Note: the PDK is modified. The flow below ran on ASAP7 with modified .lib files, in which the cells' delays, pin capacitances and power were randomly rescaled. The results are therefore not those of the original ASAP7. The other PDK files (.lef, .gds, wire RC) are unchanged.

File: config.mk
export PLATFORM = asap7
export DESIGN_NAME = tap_merge4
export DESIGN_NICKNAME = d
export VERILOG_FILES = /design/src/rtl/tap_merge4.sv
export SDC_FILE = /design/constraint.sdc
export NUM_CORES = 1
export LEC_CHECK = 0
export BC_NLDM_LIB_FILES = /design/modified/asap7sc7p5t_AO_RVT_FF_nldm_211120.lib /design/modified/asap7sc7p5t_INVBUF_RVT_FF_nldm_220122.lib /design/modified/asap7sc7p5t_OA_RVT_FF_nldm_211120.lib /design/modified/asap7sc7p5t_SIMPLE_RVT_FF_nldm_211120.lib /design/modified/asap7sc7p5t_SEQ_RVT_FF_nldm_220123.lib
export BUFFER_PORTS_ARGS = -buffer_cell BUFx2_ASAP7_75t_R
export CAP_MARGIN = 20
export CORE_ASPECT_RATIO = 0.9
export CORE_UTILIZATION = 60
export CORNER = BC
export DETAILED_ROUTE_END_ITERATION = 16
export PLACE_DENSITY = 0.84
export SLEW_MARGIN = 20
export SYNTH_ARGS = -nofsm -noshare
export SYNTH_HDL_FRONTEND = slang
export SYNTH_SLANG_ARGS = --single-unit
File: constraint.sdc
# times in ps, capacitances in fF
create_clock -name clk -period 780 [get_ports clk]
set_input_delay 78 -clock clk [delete_from_list [all_inputs] [get_ports clk]]
set_output_delay 78 -clock clk [all_outputs]
set_load 0.5 [all_outputs]
File: src/rtl/tap_merge4.sv
// Four-lane tap merger: re-serialises one 15-bit tap per lane onto a single
// stream in strict lane order 0..3, flagging lane 3 as end of group.
// Optional running group sum on out_sum when TAP_MERGE_SUM_EN is defined.
module tap_merge4 #(
  parameter int DATA_W = 15,
  parameter int CNT_W  = 16
) (
  input  logic              clk,
  input  logic              rst_n,
  input  logic              in_valid_0,
  input  logic              in_valid_1,
  input  logic              in_valid_2,
  input  logic              in_valid_3,
  input  logic [DATA_W-1:0] in_data_0,
  input  logic [DATA_W-1:0] in_data_1,
  input  logic [DATA_W-1:0] in_data_2,
  input  logic [DATA_W-1:0] in_data_3,
  output logic              in_ready_0,
  output logic              in_ready_1,
  output logic              in_ready_2,
  output logic              in_ready_3,
  output logic              out_valid,
  input  logic              out_ready,
  output logic [DATA_W-1:0] out_data,
  output logic [1:0]        out_lane,
  output logic              out_last,
  output logic [CNT_W-1:0]  grp_cnt
`ifdef TAP_MERGE_SUM_EN
  ,
  output logic [DATA_W+1:0] out_sum
`endif
);

  logic [3:0]        in_valid;
  logic [3:0]        full;
  logic [DATA_W-1:0] in_data  [4];
  logic [DATA_W-1:0] lane_buf [4];
  logic [1:0]        sel;
  logic              load;

  assign in_valid   = {in_valid_3, in_valid_2, in_valid_1, in_valid_0};
  assign in_data[0] = in_data_0;
  assign in_data[1] = in_data_1;
  assign in_data[2] = in_data_2;
  assign in_data[3] = in_data_3;

  // in_ready comes straight from the full flags, so it never depends on out_ready
  assign in_ready_0 = ~full[0];
  assign in_ready_1 = ~full[1];
  assign in_ready_2 = ~full[2];
  assign in_ready_3 = ~full[3];

  assign load = full[sel] && (!out_valid || out_ready);

  always_ff @(posedge clk or negedge rst_n) begin
    if (!rst_n) begin
      full <= '0;
      for (int i = 0; i < 4; i++) lane_buf[i] <= '0;
    end else begin
      for (int i = 0; i < 4; i++) begin
        if (load && (sel == 2'(i))) begin
          full[i] <= 1'b0;
        end else if (in_valid[i] && !full[i]) begin
          full[i]     <= 1'b1;
          lane_buf[i] <= in_data[i];
        end
      end
    end
  end

  always_ff @(posedge clk or negedge rst_n) begin
    if (!rst_n) begin
      out_valid <= 1'b0;
      out_data  <= '0;
      out_lane  <= 2'd0;
      out_last  <= 1'b0;
      sel       <= 2'd0;
      grp_cnt   <= '0;
    end else begin
      if (load) begin
        out_valid <= 1'b1;
        out_data  <= lane_buf[sel];
        out_lane  <= sel;
        out_last  <= (sel == 2'd3);
        sel       <= sel + 2'd1;
      end else if (out_ready) begin
        out_valid <= 1'b0;
      end
      if (out_valid && out_ready && out_last) begin
        grp_cnt <= grp_cnt + CNT_W'(1);
      end
    end
  end

`ifdef TAP_MERGE_SUM_EN
  // Two guard bits make the sum of four full-scale taps exact
  logic [DATA_W+1:0] acc;
  logic [DATA_W+1:0] tap_ext;

  assign tap_ext = {2'b00, lane_buf[sel]};

  always_ff @(posedge clk or negedge rst_n) begin
    if (!rst_n) begin
      acc     <= '0;
      out_sum <= '0;
    end else if (load) begin
      if (sel == 2'd0) acc <= tap_ext;
      else             acc <= acc + tap_ext;
      if (sel == 2'd3) out_sum <= acc + tap_ext;
    end
  end
`endif

endmodule

File: asap7_excerpts/config.mk
# Excerpt of asap7/config.mk
# A value set with ?= is a default, which the design's own settings replace.
export DONT_USE_CELLS          = *x1p*_ASAP7* *xp*_ASAP7*
export DONT_USE_CELLS          += SDF* ICG*
export MIN_ROUTING_LAYER       ?= M2
export MIN_CLK_ROUTING_LAYER   ?= M4
export MAX_ROUTING_LAYER       ?= M7
File: asap7_excerpts/tech.lef
# Excerpt of asap7/lef/asap7_tech_1x_201209.lef
LAYER M1
  TYPE ROUTING ;
  DIRECTION VERTICAL ;
  PITCH 0.036 ;
  WIDTH 0.018 ;
END M1
LAYER M2
  TYPE ROUTING ;
  DIRECTION HORIZONTAL ;
  WIDTH 0.018 ;
  PITCH 0.045 0.036 ;
END M2
LAYER M3
  TYPE ROUTING ;
  DIRECTION VERTICAL ;
  PITCH 0.036 ;
  WIDTH 0.018 ;
END M3
LAYER M4
  TYPE ROUTING ;
  DIRECTION HORIZONTAL ;
  PITCH 0.048 ;
  WIDTH 0.024 ;
END M4
LAYER M5
  TYPE ROUTING ;
  DIRECTION VERTICAL ;
  PITCH 0.048 ;
  WIDTH 0.024 ;
END M5
LAYER M6
  TYPE ROUTING ;
  DIRECTION HORIZONTAL ;
  PITCH 0.064 ;
  WIDTH 0.032 ;
END M6
LAYER M7
  TYPE ROUTING ;
  DIRECTION VERTICAL ;
  PITCH 0.064 ;
  WIDTH 0.032 ;
  TYPE ROUTING ;
  DIRECTION VERTICAL ;
END M7
# Excerpt of asap7/lef/asap7sc7p5t_28_R_1x_220121a.lef
SITE asap7sc7p5t
  CLASS CORE ;
  SIZE 0.054 BY 0.270 ;
END asap7sc7p5t
File: asap7_excerpts/setRC.tcl
# Excerpt of asap7/setRC.tcl
# Resistance in kohm and capacitance in fF, per um of wire. Final timing uses extracted values instead.
set_layer_rc -layer M2 -resistance 4.62311E-02 -capacitance 1.84542E-01
set_layer_rc -layer M3 -resistance 3.63251E-02 -capacitance 1.53955E-01
set_layer_rc -layer M4 -resistance 2.03083E-02 -capacitance 1.89434E-01
set_layer_rc -layer M5 -resistance 1.93005E-02 -capacitance 1.71593E-01
set_layer_rc -layer M6 -resistance 1.18619E-02 -capacitance 1.76146E-01
set_layer_rc -layer M7 -resistance 1.25311E-02 -capacitance 1.47030E-01
set_wire_rc -signal -resistance 3.23151E-02 -capacitance 1.73323E-01
set_wire_rc -clock -resistance 5.13971E-02 -capacitance 1.44549E-01
File: asap7_excerpts/modified/cells.lib
/* Modified .lib (not the original ASAP7 values) */
/* Excerpt of the modified library that the flow read. It holds, for a selection of cell families,
   the type with the most total area after synthesis (run 1). It also covers part of the worst setup
   path after synthesis (run 1). Delay tables are given for some arcs of that path, cut to the rows
   and columns near its slews and loads. Further tables are examples, with their first few index
   points only. Units and nominal conditions, the same in each file, are given once. Everything else
   is left out. */
/* /design/modified/asap7sc7p5t_AO_RVT_FF_nldm_211120.lib (modified) */
library (asap7sc7p5t_AO_RVT_FF_nldm_211120) {
  delay_model : table_lookup;
  capacitive_load_unit (1,ff);
  leakage_power_unit : "1pW";
  time_unit : "1ps";
  voltage_unit : "1V";
  nom_voltage : 0.77;
  lu_table_template (delay_template_7x7_x1) {
    variable_1 : input_net_transition;
    variable_2 : total_output_net_capacitance;
  }
  power_lut_template (power_template_7x7_x1) {
    variable_1 : input_transition_time;
    variable_2 : total_output_net_capacitance;
  }
  cell (AO21x1_ASAP7_75t_R) {
    area : 0.08748;
    leakage_power () {
      value : 217.34;
    }
    pin (Y) {
      direction : output;
      function : "(A1 * A2) + (B)";
      timing () {
        related_pin : "A1";
        timing_sense : positive_unate;
        timing_type : combinational;
        cell_rise (delay_template_7x7_x1) {
          index_1 ("5, 10");
          index_2 ("0.72, 1.44");
          values ( \
            "15.628, 18.511", \
            "16.7408, 19.6285" \
          );
        }
      }
      internal_power () {
        related_pin : "B";
        when : "(!A1 * !A2)";
        rise_power (power_template_7x7_x1) {
          index_1 ("5, 10, 20");
          index_2 ("0.72, 1.44");
          values ( \
            "0.10837, 0.113468", \
            "0.103166, 0.107361", \
            "0.10012, 0.103922" \
          );
        }
      }
    }
    pin (A1) {
      direction : input;
      capacitance : 0.632408;
    }
    pin (A2) {
      direction : input;
      capacitance : 0.646856;
    }
    pin (B) {
      direction : input;
      capacitance : 0.647152;
    }
  }
}
/* /design/modified/asap7sc7p5t_INVBUF_RVT_FF_nldm_220122.lib (modified) */
library (asap7sc7p5t_INVBUF_RVT_FF_nldm_211120) {
  lu_table_template (delay_template_7x7_x1) {
    variable_1 : input_net_transition;
    variable_2 : total_output_net_capacitance;
  }
  cell (BUFx2_ASAP7_75t_R) {
    area : 0.0729;
    leakage_power () {
      value : 104.374;
    }
    pin (Y) {
      direction : output;
      function : "A";
    }
    pin (A) {
      direction : input;
      capacitance : 0.525108;
    }
  }
  cell (BUFx3_ASAP7_75t_R) {
    area : 0.08748;
    pin (Y) {
      direction : output;
      function : "A";
      timing () {
        related_pin : "A";
        timing_sense : positive_unate;
        timing_type : combinational;
        cell_fall (delay_template_7x7_x1) {
          index_1 ("10, 20, 40");
          index_2 ("5.76, 11.52, 23.04");
          values ( \
            "19.197, 24.2846, 33.9199", \
            "22.4678, 27.5689, 37.1965", \
            "27.5903, 32.7918, 42.4651" \
          );
        }
      }
    }
    pin (A) {
      direction : input;
      capacitance : 0.631097;
    }
  }
  cell (INVx1_ASAP7_75t_R) {
    area : 0.04374;
    leakage_power () {
      value : 75.6696;
    }
    pin (Y) {
      direction : output;
      function : "!A";
      timing () {
        related_pin : "A";
        timing_sense : negative_unate;
        timing_type : combinational;
        cell_rise (delay_template_7x7_x1) {
          index_1 ("5, 10");
          index_2 ("0.72, 1.44");
          values ( \
            "8.2369, 11.3689", \
            "10.5809, 14.0359" \
          );
        }
      }
    }
    pin (A) {
      direction : input;
      capacitance : 0.663205;
    }
  }
}
/* /design/modified/asap7sc7p5t_OA_RVT_FF_nldm_211120.lib (modified) */
library (asap7sc7p5t_OA_RVT_FF_nldm_211120) {
  lu_table_template (delay_template_7x7_x1) {
    variable_1 : input_net_transition;
    variable_2 : total_output_net_capacitance;
  }
  cell (OA211x2_ASAP7_75t_R) {
    area : 0.11664;
    leakage_power () {
      value : 161.509;
    }
    pin (Y) {
      direction : output;
      function : "(A1 * B * C) + (A2 * B * C)";
      timing () {
        related_pin : "A1";
        timing_sense : positive_unate;
        timing_type : combinational;
        cell_rise (delay_template_7x7_x1) {
          index_1 ("5, 10");
          index_2 ("1.44, 2.88");
          values ( \
            "26.1347, 30.0287", \
            "28.0512, 31.8161" \
          );
        }
      }
    }
    pin (A1) {
      direction : input;
      capacitance : 0.573636;
    }
    pin (A2) {
      direction : input;
      capacitance : 0.604644;
    }
    pin (B) {
      direction : input;
      capacitance : 0.463238;
    }
    pin (C) {
      direction : input;
      capacitance : 0.474097;
    }
  }
}
/* /design/modified/asap7sc7p5t_SIMPLE_RVT_FF_nldm_211120.lib (modified) */
library (asap7sc7p5t_SIMPLE_RVT_FF_nldm_250407) {
  lu_table_template (delay_template_7x7) {
    variable_1 : input_net_transition;
    variable_2 : total_output_net_capacitance;
  }
  power_lut_template (power_template_7x7) {
    variable_1 : input_transition_time;
    variable_2 : total_output_net_capacitance;
  }
  cell (AND2x2_ASAP7_75t_R) {
    area : 0.08748;
    cell_leakage_power : 158.104;
    leakage_power () {
      value : 158.104;
    }
    pin (Y) {
      direction : output;
      function : "(A * B)";
      timing () {
        related_pin : "A";
        timing_sense : positive_unate;
        timing_type : combinational;
        cell_rise (delay_template_7x7) {
          index_1 ("5, 10, 20");
          index_2 ("1.44, 2.88, 5.76");
          values ( \
            "27.4138, 32.1079, 40.2052", \
            "29.2436, 33.9332, 42.0198", \
            "32.5092, 37.2237, 45.3342" \
          );
        }
      }
    }
    pin (A) {
      direction : input;
      capacitance : 0.599459;
    }
    pin (B) {
      direction : input;
      capacitance : 0.611632;
    }
  }
  cell (NAND2x1_ASAP7_75t_R) {
    area : 0.08748;
    cell_leakage_power : 101.502;
    leakage_power () {
      value : 101.502;
    }
    pin (Y) {
      direction : output;
      function : "(!A) + (!B)";
      timing () {
        related_pin : "A";
        timing_sense : negative_unate;
        timing_type : combinational;
        cell_rise (delay_template_7x7) {
          index_1 ("5, 10");
          index_2 ("0.72, 1.44");
          values ( \
            "10.7794, 13.5625", \
            "13.0576, 15.8574" \
          );
        }
      }
    }
    pin (A) {
      direction : input;
      capacitance : 1.43504;
    }
    pin (B) {
      direction : input;
      capacitance : 1.43713;
    }
  }
  cell (NOR2x1_ASAP7_75t_R) {
    area : 0.08748;
    cell_leakage_power : 83.4887;
    leakage_power () {
      value : 83.4887;
    }
    pin (Y) {
      direction : output;
      function : "(!A * !B)";
      timing () {
        related_pin : "A";
        timing_sense : negative_unate;
        timing_type : combinational;
        cell_rise (delay_template_7x7) {
          index_1 ("5, 10, 20");
          index_2 ("0.72, 1.44, 2.88");
          values ( \
            "10.2966, 13.1634, 18.7704", \
            "12.1461, 15.1044, 20.7394", \
            "14.5289, 18.0559, 24.3174" \
          );
        }
      }
      internal_power () {
        related_pin : "B";
        rise_power (power_template_7x7) {
          index_1 ("5, 10, 20");
          index_2 ("0.72, 1.44, 2.88");
          values ( \
            "0.460394, 0.471034, 0.479591", \
            "0.448564, 0.457388, 0.469016", \
            "0.446474, 0.450951, 0.458367" \
          );
        }
      }
    }
    pin (A) {
      direction : input;
      capacitance : 1.40538;
    }
    pin (B) {
      direction : input;
      capacitance : 1.42441;
    }
  }
  cell (OR3x1_ASAP7_75t_R) {
    area : 0.08748;
    cell_leakage_power : 128.868;
    leakage_power () {
      value : 128.868;
    }
    pin (Y) {
      direction : output;
      function : "(A) + (B) + (C)";
    }
    pin (A) {
      direction : input;
      capacitance : 0.732138;
    }
    pin (B) {
      direction : input;
      capacitance : 0.686769;
    }
    pin (C) {
      direction : input;
      capacitance : 0.72382;
    }
  }
  cell (OR4x1_ASAP7_75t_R) {
    area : 0.10206;
    pin (Y) {
      direction : output;
      function : "(A) + (B) + (C) + (D)";
      timing () {
        related_pin : "D";
        timing_sense : positive_unate;
        timing_type : combinational;
        cell_fall (delay_template_7x7) {
          index_1 ("10, 20");
          index_2 ("0.72, 1.44, 2.88");
          values ( \
            "39.4086, 43.722, 50.775", \
            "41.6679, 45.9931, 53.0459" \
          );
        }
      }
    }
    pin (A) {
      direction : input;
      capacitance : 0.735762;
    }
    pin (B) {
      direction : input;
      capacitance : 0.687282;
    }
    pin (C) {
      direction : input;
      capacitance : 0.685814;
    }
    pin (D) {
      direction : input;
      capacitance : 0.706096;
    }
  }
  cell (OR5x1_ASAP7_75t_R) {
    area : 0.11664;
    pin (Y) {
      direction : output;
      function : "(A) + (B) + (C) + (D) + (E)";
      timing () {
        related_pin : "D";
        timing_sense : positive_unate;
        timing_type : combinational;
        cell_fall (delay_template_7x7) {
          index_1 ("20, 40");
          index_2 ("0.72, 1.44, 2.88");
          values ( \
            "50.4031, 55.1679, 62.8792", \
            "54.5881, 59.3962, 67.1502" \
          );
        }
      }
    }
    pin (A) {
      direction : input;
      capacitance : 0.635421;
    }
    pin (B) {
      direction : input;
      capacitance : 0.585175;
    }
    pin (C) {
      direction : input;
      capacitance : 0.582931;
    }
    pin (D) {
      direction : input;
      capacitance : 0.583386;
    }
    pin (E) {
      direction : input;
      capacitance : 0.629047;
    }
  }
  cell (TIEHIx1_ASAP7_75t_R) {
    area : 0.04374;
    cell_leakage_power : 1.08971;
    leakage_power () {
      value : 1.08971;
    }
    pin (H) {
      direction : output;
      function : "1";
    }
  }
  cell (XNOR2x2_ASAP7_75t_R) {
    area : 0.16038;
    cell_leakage_power : 225.373;
    leakage_power () {
      value : 225.373;
    }
    pin (Y) {
      direction : output;
      function : "(A * B) + (!A * !B)";
      timing () {
        related_pin : "B";
        timing_sense : non_unate;
        timing_type : combinational;
        cell_rise (delay_template_7x7) {
          index_1 ("10, 20");
          index_2 ("1.44, 2.88");
          values ( \
            "34.3618, 37.9423", \
            "38.524, 42.1023" \
          );
        }
      }
    }
    pin (A) {
      direction : input;
      capacitance : 1.38527;
    }
    pin (B) {
      direction : input;
      capacitance : 1.29836;
    }
  }
}
/* /design/modified/asap7sc7p5t_SEQ_RVT_FF_nldm_220123.lib (modified) */
library (asap7sc7p5t_SEQ_RVT_FF_nldm_220123) {
  lu_table_template (delay_template_7x7) {
    variable_1 : input_net_transition;
    variable_2 : total_output_net_capacitance;
  }
  power_lut_template (passive_power_template_7x1) {
    variable_1 : input_transition_time;
  }
  cell (DFFASRHQNx1_ASAP7_75t_R) {
    area : 0.37908;
    leakage_power () {
      value : 505.278;
    }
    pin (QN) {
      direction : output;
      function : "IQN";
      timing () {
        related_pin : "CLK";
        timing_sense : non_unate;
        timing_type : rising_edge;
        cell_fall (delay_template_7x7) {
          index_1 ("5, 10");
          index_2 ("2.88, 5.76");
          values ( \
            "72.9403, 87.9682", \
            "75.3394, 90.3628" \
          );
        }
      }
    }
    pin (CLK) {
      direction : input;
      capacitance : 0.508184;
      internal_power () {
        when : "(!D * !RESETN * !SETN * !QN)";
        rise_power (passive_power_template_7x1) {
          index_1 ("5, 10");
          values ( \
            "0.34119, 0.336253" \
          );
        }
      }
    }
    pin (D) {
      direction : input;
      capacitance : 0.629663;
    }
    pin (RESETN) {
      direction : input;
      capacitance : 0.810938;
    }
    pin (SETN) {
      direction : input;
      capacitance : 1.1761;
    }
    ff (IQN,IQNN) {
      clear : "!SETN";
      clocked_on : "CLK";
      next_state : "!D";
      preset : "!RESETN";
    }
  }
}
Results with the modified .lib:
* Use of the excerpt's cells after synthesis (run 1) *
instances and area
  cell             number  area of all instances (sq um)
  DFFASRHQNx1      101     38.287
  NOR2x1           66      5.774
  AO21x1           60      5.249
  OA211x2          33      3.849
  INVx1            74      3.237
  NAND2x1          32      2.799
  XNOR2x2          14      2.245
  OR3x1            25      2.187
  BUFx2            26      1.895
  AND2x2           6       0.525
  OR5x1            2       0.233
  OR4x1            2       0.204
  BUFx3            1       0.087
  TIEHIx1          1       0.044
  other types (9)  30      3.412
  total            473     70.028

* Cell delays on the worst setup path before layout (run 1) *
No wires, ideal clock.

start of the path
  path type = reg-to-reg
  clock arrival at the launching flip-flop = 0.0 ps

arc by arc
  cell         pins       transitions   input slew (ps)  output load (fF)  cell delay (ps)  output arrival (ps)
  DFFASRHQNx1  CLK to QN  rise to fall  0.0              5.15              82.4             82.4
  OR2x6        B to Y     fall to fall  58.6             2.78              42.4             124.8
  OR5x2        E to Y     fall to fall  13.7             4.92              71.7             196.5
  OR5x1        D to Y     fall to fall  35.4             0.63              53.0             249.5
  BUFx3        A to Y     fall to fall  17.3             6.80              22.5             272.1
  OR4x1        D to Y     fall to fall  15.5             1.18              43.4             315.4
  XNOR2x2      B to Y     fall to rise  19.6             0.63              36.4             351.8

end of the path
  data arrival time = 351.8 ps
  data required time = 756.5 ps
  slack = 404.8 ps

Results with the modified .lib:
==> impl_metrics.csv, run 1 <==
group,metric,value,unit
run_status,status,"complete, no violations",
layout,layout.nets,731,
critical_path,worst_r2r_endpoint,"out_data[0]$_DFFE_PN0P_",
clock_network,numCtsBuffers,9,
grt,grt_pass1_wl,2.14,mm
placement,gp_congestion,0.553,
sta,final.setup_skew,4.70,ps
floorplan,die_area,164,µm²
clock_network,cts_max_path_buffers,2,
floorplan,core_region_area,113,µm²
sta,hold_viol,0,
critical_path,reg2reg_depth,5,
clock_network,cts_tree,"done",
clock_network,hold_buffers,0,
clock_network,ctsResizeCount,0,
sta,worst_pin_slew,223,ps
sta,post-route-period-util,79.8,%
critical_path,r2r-start,"sel[1]$_DFFE_PN0P_",
layout,finalNonFillerCells,743,
power,finalPower,0.00100,W
placement,dp_cells,727,
worst_hold_path,hp-class,"in -> async",
sta,timing.final.ws_setup,158,ps
route,firstDrtPassIters,4,
grt,grt_max_degree,57,
layout,n_antenna_cell,0,
grt,overflow,0,
synthesis,syn-mean-instance-area,0.148,µm²
floorplan,placementRows,37,
clock_network,cts_root_buffer,"BUFx4",
synthesis,synth_cells,473,
floorplan,ios,106,
layout,drive_gt1_share,29.6,%
clock_network,cts.sinks,101,
sta,rsz0062_at_grt,"false",
synthesis,yosys_warnings,1,
placement,pre_cts_ws,177,ps
synthesis,yosysUniqueCellTypes,23,
route,first_iter_violations,130,
critical_path,worst_setup_path_start_kind,"flip-flop",
floorplan,start_util,61.8,%
floorplan,die_w,13.4,µm
clock_network,cts_htree_levels,3,
clock_network,cts_setup_buffers,0,
placement,dp_hpwl,1.01,mm
floorplan,fp.dieH,12.2,µm
clock_network,clock_latency,54,ps
sta,max-slew-margin-rel,30.3,%
critical_path,cp_max_fo,22,
clock_network,path_clk_slew,25,ps
route,wl_per_cell,1.77,µm
grt,grt_use_total,10.4,%
placement,numPortBuffers,105,
power,ir_worst_vdd,0.00278,V
layout,area_delta_synth_final,20.3,%
route,vias,4759,
sta,min_period,622,ps
route,drtAntennaViolNets,0,
critical_path,r2r_slack,158,ps
critical_path,worstPathArrival,670,ps
critical_path,worstSetupPathType,"reg -> reg",
job,cap_viol_max_count,0,
sta,setup_violations,0,
layout,fillCellCount,596,
sta,slew_viol_final,0,
route,routed_wl,1.32,mm
route,drc,0,
critical_path,cp.required,828,ps
grt,grt_pass1_vias,4588,
sta,tns,0,ps
synthesis,syn_area,70.0,µm²
synthesis,yosys_register_bits,101,
synthesis,ys_seq_area_share,54.7,%
critical_path,endpoint_kind,"flip-flop",
power,p_per_area,11900,nW/µm²
critical_path,crit_start,"sel[1]$_DFFE_PN0P_",
sta,fmax,1610,MHz
critical_path,endpoint,"out_data[0]$_DFFE_PN0P_",
route,drt-vias-per-instance,6.41,
power,p_leak,75.6,nW
[metal layers]
metal / global-route usage, % / wire length [µm]
M2: 23.3 / 447
M4: 3.83 / 165
M6: 0 / 0
M7: 0 / 0
M5: 3.92 / 64
M3: 20.3 / 637
[logic make-up after synthesis]
| family | after synthesis | share of synthesized area [%] |
|---|---|---|
| simple gates | 136 | 17.3 |
| other cells | 1 | 0.0625 |
| flops | 101 | 54.7 |
| buf+inv | 101 | 7.45 |
| xor+xnor | 15 | 3.46 |
| compound gates | 119 | 17.1 |
[layout make-up]
cell class | instances | area, µm² | area share, %
flip-flops and latches | 101 | 38.3 | 45.4
clock inverters | 7 | 0.919 | 1.09
tie cells | 101 | 4.42 | 5.24
well taps | 74 | 2.16 | 2.56
multi-input cells | 270 | 26.5 | 31.4
repair buffers | 107 | 7.83 | 9.29
inverters | 74 | 3.24 | 3.84
clock buffers | 9 | 0.919 | 1.09
[where the power goes]
group          internal, W  switching (W)  total [W]
logic             0.000253       0.000202   0.000455
clock network    0.0000457      0.0000718   0.000117
registers         0.000335      0.0000963   0.000431
[flip-flops by register name, indices dropped and copies added, names as in the netlist]
signal,flops
sel,2
lane_buf,60
out_valid,1
grp_cnt,16
full,4
out_last,1
out_data,15
out_lane,2
[synthesized netlist by cell type]
cell type | n | share of area [%]
DFFASRHQNx1 | 101 | 55
INVx1 | 74 | 4.6
NOR2x1 | 66 | 8.2
AO21x1 | 60 | 7.5
OA211x2 | 33 | 5.5
NAND2x1 | 32 | 4.0
BUFx2 | 26 | 2.7
OR3x1 | 25 | 3.1
OA21x2 | 19 | 2.8
XNOR2x2 | 14 | 3.2
AND2x2 | 6 | 0.75
OAI21x1 | 3 | 0.50
AOI22x1 | 2 | 0.42
OR4x1 | 2 | 0.29
OR5x1 | 2 | 0.33
AOI21x1 | 1 | 0.17
BUFx3 | 1 | 0.12
OAI22x1 | 1 | 0.21
OR2x2 | 1 | 0.12
OR2x6 | 1 | 0.25
OR5x2 | 1 | 0.19
TIEHIx1 | 1 | 0.062
XNOR2x1 | 1 | 0.25
[worst min-delay path by stage]
stage / from / to / depth (start not counted)
floorplan: rst_n / full[0]$_DFFE_PN0P_ / 0
global placement: out_lane[1]$_DFFE_PN0P_ / out_lane[1]$_DFFE_PN0P_ / 1
detailed placement: out_lane[1]$_DFFE_PN0P_ / out_lane[1]$_DFFE_PN0P_ / 1
CTS: in_data_3[12] / lane_buf[12]$_DFFE_PN0P_ / 2
global route: in_data_2[3] / lane_buf[18]$_DFFE_PN0P_ / 2
finish: rst_n / grp_cnt[4]$_DFFE_PN0P_ / 1
[through the flow]
step | hold slack (ps) | cell area [µm²] | util [%]
after floorplan | 51.6 | 74.4 | -
after global placement | 63.8 | 82.4 | 72.7
after detailed placement | 64.1 | 82.4 | 72.7
after CTS | 28.8 | 84.2 | 74.4
after global routing | 25.4 | 84.2 | 74.4
final | 25.9 | 84.2 | 74.4
[worst max-delay path: stages (launching register included)]
cell	delay (ps)
DFFASRHQNx1	132
INVx1	109
OA211x2	91
OAI22x1	85
INVx1	134
OA21x2	59
[cells in the final DEF (no fill, tap or decap), drive strengths merged, types with 6 or more instances in the layout]
cell / count
XNOR2: 15
NAND2: 32
INV: 80
AND2: 6
BUF: 116
OA211: 33
OR3: 25
DFFASRHQN: 101
OA21: 19
AO21: 60
NOR2: 66
TIEHI: 101
(Power assumes the default switching activity.)
==> run 2, diff against run 1 <==
- ABC_AREA: default -> 1
- CORE_UTILIZATION: 60 -> 57
- PLACE_DENSITY: 0.84 -> 0.8
- clock period: 780 -> 600 ps (I/O delays scaled with it)
Results with the modified .lib:
==> run 2 against run 1 <==
Effect of this change:
- sequential cell count unchanged
- cell count increased by 3.0%
- critical path depth grew 3
- synthesized cell count grew 3.4%
- wire length increased by 8.9%
- sequential power up 25%
- largest power group unchanged
- highest routed layer unchanged
==> impl_metrics.csv, run 2 <==
group,metric,value,unit
run_status,status,"complete, no violations",
power,p_per_area,15100,nW/µm²
sta,slew_viol_final,0,
layout,reg_top3,"lane_buf: 60 flops, grp_cnt: 16 flops, out_data: 15 flops",
power,ir_worst_vdd,0.00419,V
clock_network,cts_setup_buffers,0,
synthesis,yosysTopAreaCellShare,51.0,%
synthesis,ys_top_cells_by_count,"DFFASRHQNx1, INVx1, NAND2x1, NOR2x1, AO21x1",
floorplan,fp.dieH,12.9,µm
clock_network,cts.sinks,101,
critical_path,cpMaxStageDelayCell,"DFFASRHQNx1",
floorplan,start_util,57.7,%
placement,gp_congestion,0.573,
critical_path,crit_path_cell_trace,"NAND2x2, INVx1, AOI22x1, AOI21x1, BUFx3, INVx2, NOR2x1, OAI21x1",
synthesis,syn-mean-instance-area,0.154,µm²
floorplan,ios,106,
clock_network,path_clk_slew,23,ps
route,firstDrtPassIters,4,
route,first_iter_violations,215,
floorplan,core_region_area,130,µm²
layout,regArea,38.3,µm²
layout,largest-register,"lane_buf",
synthesis,ys_seq_area_share,51.0,%
synthesis,yosys_warnings,1,
critical_path,worstPathArrival,477,ps
layout,layout_commonest_cell,"BUFx2",
critical_path,r2r_slack,154,ps
sta,setup_violations,0,
floorplan,die_w,14.1,µm
layout,area_delta_synth_final,18.6,%
synthesis,synth_flop_cell,"DFFASRHQNx1",
placement,dp_cells,750,
clock_network,hold_buffers,0,
layout,largest_register_ffs,60,
grt,overflow,0,
sta,rsz0062_at_grt,"false",
sta,final.setup_skew,3.59,ps
synthesis,yosys.cell_count.top_type,"DFFASRHQNx1",
placement,dp_hpwl,1.11,mm
floorplan,placementRows,40,
route,drc,0,
synthesis,async_flop_share,100,%
clock_network,numCtsBuffers,9,
sta,worst_pin_slew,167,ps
grt,grt_pass1_wl,2.30,mm
layout,drive_gt1_share,29.8,%
synthesis,yosys_register_bits,101,
route,drtAntennaViolNets,0,
layout,n_antenna_cell,0,
critical_path,worst_setup_path_start_kind,"flip-flop",
placement,pre_cts_ws,157,ps
critical_path,worstSetupPathType,"reg -> reg",
clock_network,cts_tree,"done",
layout,final_area,89.0,µm²
clock_network,cts_root_buffer,"BUFx4",
sta,max-slew-margin-rel,47.9,%
route,vias,5038,
layout,final_cell_mix,"BUFx2, DFFASRHQNx1, TIEHIx1, INVx1, NAND2x1",
clock_network,clock_latency,52,ps
synthesis,yosys-top-cells-area,"DFFASRHQNx1, NAND2x1, OA21x2",
sta,tns,0,ps
clock_network,cts_max_path_buffers,2,
grt,grt_max_degree,58,
job,cap_viol_max_count,0,
route,drt-vias-per-instance,6.59,
layout,finalNonFillerCells,765,
critical_path,cp_max_fo,15,
synthesis,synth_cells,489,
worst_hold_path,hp-class,"in -> async",
clock_network,cts_htree_levels,3,
critical_path,cp.required,631,ps
sta,min_period,446,ps
grt,grt_pass1_vias,4682,
sta,timing.final.ws_setup,154,ps
power,p_leak,80.5,nW
route,routed_wl,1.43,mm
synthesis,syn_area,75.1,µm²
synthesis,netlist.top_cell.by_area,"DFFASRHQNx1",
layout,multi_input_area,30.6,µm²
grt,grt_use_total,9.91,%
critical_path,endpoint_kind,"flip-flop",
floorplan,die_area,182,µm²
clock_network,ctsResizeCount,0,
placement,postPlaceCellArea,87.6,µm²
layout,layout.nets,748,
layout,fillCellCount,704,
route,wl_per_cell,1.87,µm
placement,numPortBuffers,105,
sta,post-route-period-util,74.3,%
sta,hold_viol,0,
synthesis,yosysUniqueCellTypes,31,
critical_path,cpPeakStageDelay,123,ps
sta,fmax,2240,MHz
==> run 2: power breakdown <==
group / total [W] / switching [W] / internal, W / leakage, nW
Clock: 0.000149 / 0.0000831 / 0.0000656 / 1.48
Sequential: 0.000538 / 0.000103 / 0.000435 / 31.9
Combinational: 0.000662 / 0.000362 / 0.000299 / 47.1
Total: 0.00135 / 0.000548 / 0.000800 / 80.5
==> run 2: cell families (layout without fill, tap and decap cells) <==
logic type	Yosys count	count (layout)	synth area share [%]
buf+inv	111	207	8.16
flops	101	101	51.0
simple gates	137	137	17.6
xor+xnor	11	11	2.37
other cells	1	101	0.0583
compound gates	128	128	20.8
==> run 2: metrics by stage <==
| stage | hold WS (ps) | total power, W | utilization [%] |
|---|---|---|---|
| floorplan | 33.6 | 0.00110 | - |
| global placement | 73.8 | 0.00119 | 67.3 |
| detailed placement | 74.5 | 0.00121 | 67.3 |
| CTS | 16.9 | 0.00135 | 68.5 |
| global route | 14.2 | 0.00139 | 68.5 |
| finish | 16.3 | 0.00135 | 68.5 |
==> run 2: path summary, 6_finish.rpt <==
| path | start | endpoint | cells after the start |
|---|---|---|---|
| max | sel[0]$_DFFE_PN0P_ | sel[1]$_DFFE_PN0P_ | 8 |
| min | rst_n | lane_buf[24]$_DFFE_PN0P_ | 1 |
| max reg2reg | sel[0]$_DFFE_PN0P_ | sel[1]$_DFFE_PN0P_ | 8 |
| min reg2reg | grp_cnt[8]$_DFFE_PN0P_ | grp_cnt[8]$_DFFE_PN0P_ | 1 |
| max in group asynchronous | rst_n | grp_cnt[5]$_DFFE_PN0P_ | 2 |
| min in group clk | in_data_1[8] | lane_buf[38]$_DFFE_PN0P_ | 2 |
==> run 2: cell type report <==
class | instances | area share (%)
timing repair buffer | 112 | 9.29
tie | 101 | 4.96
clock inverter | 3 | 0.295
clock buffer | 12 | 1.33
inverter | 80 | 4.09
sequential | 101 | 43.0
tap | 80 | 2.62
multi-input combinational | 276 | 34.4
==> run 2: critical path, delay by kind of cell, from the launching register on <==
family / cells / cell delay [ps]
and+or+nand+nor: 2 / 104
DFF: 1 / 123
AOI/OAI and AO/OA: 3 / 77
buffers and inverters: 3 / 116
==> run 2: layer usage <==
| metal | global-route usage (%) | vias up | wire length [µm] |
|---|---|---|---|
| M2 | 25.2 | 2726 | 552 |
| M7 | 0 | - | 0 |
| M5 | 3.49 | 0 | 59 |
| M3 | 17.6 | 388 | 637 |
| M4 | 3.09 | 70 | 182 |
| M1 | - | 1854 | - |
| M6 | 0 | 0 | 0 |
==> run 3, diff against run 2 <==
- ABC_AREA: 1 -> 0
- CORE_UTILIZATION: 57 -> 51
- PLACE_DENSITY: 0.8 -> 0.76
- clock period: 600 -> 390 ps (I/O delays scaled with it)
Results with the modified .lib:
==> run 3 against run 2 <==
Effect of this change:
- global-route usage fell by 0.95 points
- sequential power increased by 56%
- design area rose by 1.0%
- non-clock buffer count up 73
- power is 50% higher
- register-to-register slack worse by 130 ps
- cell count up 8.1%
- critical path type unchanged
- critical path depth shrank 3
- largest cell class unchanged
==> impl_metrics.csv, run 3 (same netlist as run 1, synthesis figures left out) <==
group,metric,value,unit
layout,layout_commonest_cell,"BUFx2",
route,drc,0,
sta,min_period,366,ps
critical_path,r2r-start,"out_last$_DFFE_PN0P_",
critical_path,endpoint,"grp_cnt[15]$_DFFE_PN0P_",
placement,numPortBuffers,105,
sta,slew_viol_final,0,
power,p_sw_share,35.8,%
layout,layout.nets,809,
power,p_leak,79.6,nW
power,p_switching,0.000722,W
floorplan,start_util,52.7,%
clock_network,cts_max_path_buffers,2,
route,vias,5049,
floorplan,die_area,188,µm²
grt,grt_max_degree,53,
floorplan,die_w,14.4,µm
layout,final_cell_mix,"BUFx2, DFFASRHQNx1, TIEHIx1, INVx1, NOR2x1",
critical_path,worstSetupPathType,"reg -> reg",
clock_network,cts_htree_levels,3,
critical_path,cp_max_fo,6,
clock_network,cts_setup_buffers,0,
power,pwr-share-comb,47.2,%
floorplan,placementRows,40,
floorplan,core_region_area,133,µm²
power,ir_worst_vdd,0.00572,V
job,cap_viol_max_count,0,
grt,grt_use_total,8.96,%
critical_path,worst_r2r_endpoint,"grp_cnt[15]$_DFFE_PN0P_",
layout,area_delta_synth_final,28.4,%
critical_path,endpoint_kind,"flip-flop",
sta,fmax,2730,MHz
clock_network,numCtsBuffers,9,
placement,dp_hpwl,1.04,mm
clock_network,clock_latency,53,ps
power,seqPwrFrac,41.7,%
placement,gp_congestion,0.548,
sta,hold_viol,0,
clock_network,cts.sinks,101,
clock_network,hold_buffers,64,
layout,largest_register_ffs,60,
critical_path,reg2reg_depth,5,
layout,reg_top3,"lane_buf: 60 flops, grp_cnt: 16 flops, out_data: 15 flops",
clock_network,cts_root_buffer,"BUFx4",
critical_path,worstPathArrival,396,ps
sta,post-route-period-util,93.9,%
layout,largest-register,"lane_buf",
floorplan,ios,106,
grt,grt_pass1_wl,2.20,mm
clock_network,ctsResizeCount,0,
worst_hold_path,hp-class,"in -> reg",
critical_path,worst_setup_path_start_kind,"flip-flop",
power,p_per_area,22400,nW/µm²
sta,final.setup_skew,3.71,ps
sta,worst_pin_slew,204,ps
critical_path,r2r_slack,24,ps
route,wl_per_cell,1.65,µm
layout,drive_gt1_share,36.9,%
clock_network,path_clk_slew,23,ps
critical_path,crit_start,"out_last$_DFFE_PN0P_",
sta,max-slew-margin-rel,36.3,%
clock_network,cts_tree,"done",
layout,n_antenna_cell,0,
sta,tns,0,ps
route,routed_wl,1.36,mm
power,clkPwrFrac,11.1,%
route,drtAntennaViolNets,0,
power,p_int,0.00129,W
route,firstDrtPassIters,4,
grt,overflow,0,
route,first_iter_violations,109,
sta,setup_violations,0,
sta,hold_ws,4.96,ps
grt,grt_pass1_vias,4797,
run_status,status,"complete, no violations",
route,drt-vias-per-instance,6.11,
floorplan,fp.dieH,13.1,µm
sta,rsz0062_at_grt,"false",
critical_path,cp.required,420,ps
## run 3: per-stage QoR
step	area [µm²]	power, W	util (%)	setup WS (ps)	std cells
global placement	83.7	0.00177	63.0	32.4	746
floorplan	74.4	0.00160	-	14.8	573
global route	89.9	0.00209	67.6	14.6	827
CTS	89.8	0.00202	67.6	21.4	826
detailed placement	83.7	0.00179	63.0	26.0	746
finish	89.9	0.00202	67.6	23.7	827
## run 3: final cells by class
cell class / instances / area, µm²
tie cells: 101 / 4.42
multi-input cells: 270 / 26.5
clock inverters: 4 / 0.277
repair buffers: 185 / 13.7
flip-flops and latches: 101 / 38.3
fillers: 725 / 43.1
clock buffers: 12 / 1.18
well taps: 80 / 2.33
inverters: 74 / 3.24
## run 3: how the worst min path moves through the flow
| stage | start | to | slack, ps | cells past startpoint |
|---|---|---|---|---|
| 3_3_place_gp | in_data_0[2] | lane_buf[47]$_DFFE_PN0P_ | 53 | 2 |
| 4_1_cts | rst_n | grp_cnt[5]$_DFFE_PN0P_ | 4 | 1 |
| 5_1_grt | in_data_0[3] | lane_buf[48]$_DFFE_PN0P_ | 2 | 3 |
| 6_report | in_data_0[1] | lane_buf[46]$_DFFE_PN0P_ | 5 | 3 |
| 3_5_place_dp | in_data_0[2] | lane_buf[47]$_DFFE_PN0P_ | 53 | 2 |
| 2_1_floorplan | rst_n | full[0]$_DFFE_PN0P_ | 13 | 0 |
## run 3: power by group through the flow
stage,Combinational (W),Sequential [W],Clock (W)
after global placement,0.000920,0.000851,0
after detailed placement,0.000932,0.000855,0
after floorplan,0.000764,0.000831,0
final,0.000952,0.000841,0.000223
after global routing,0.000994,0.000853,0.000238
after CTS,0.000952,0.000843,0.000227
## run 3: critical path, stage by stage (launching register included)
cell and delay [ps]:
DFFASRHQNx1 75, OR2x6 40, OR5x2 73, OR5x1 71, OR5x1 64, XNOR2x1 20
## run 3: layer usage
layer	wire (µm)	track usage [%]	vias up
M2	467	19.2	2709
M1	-	-	1948
M7	0	0	-
M3	687	18.0	332
M4	146	3.85	60
M5	63	3.15	0
M6	0	0	0
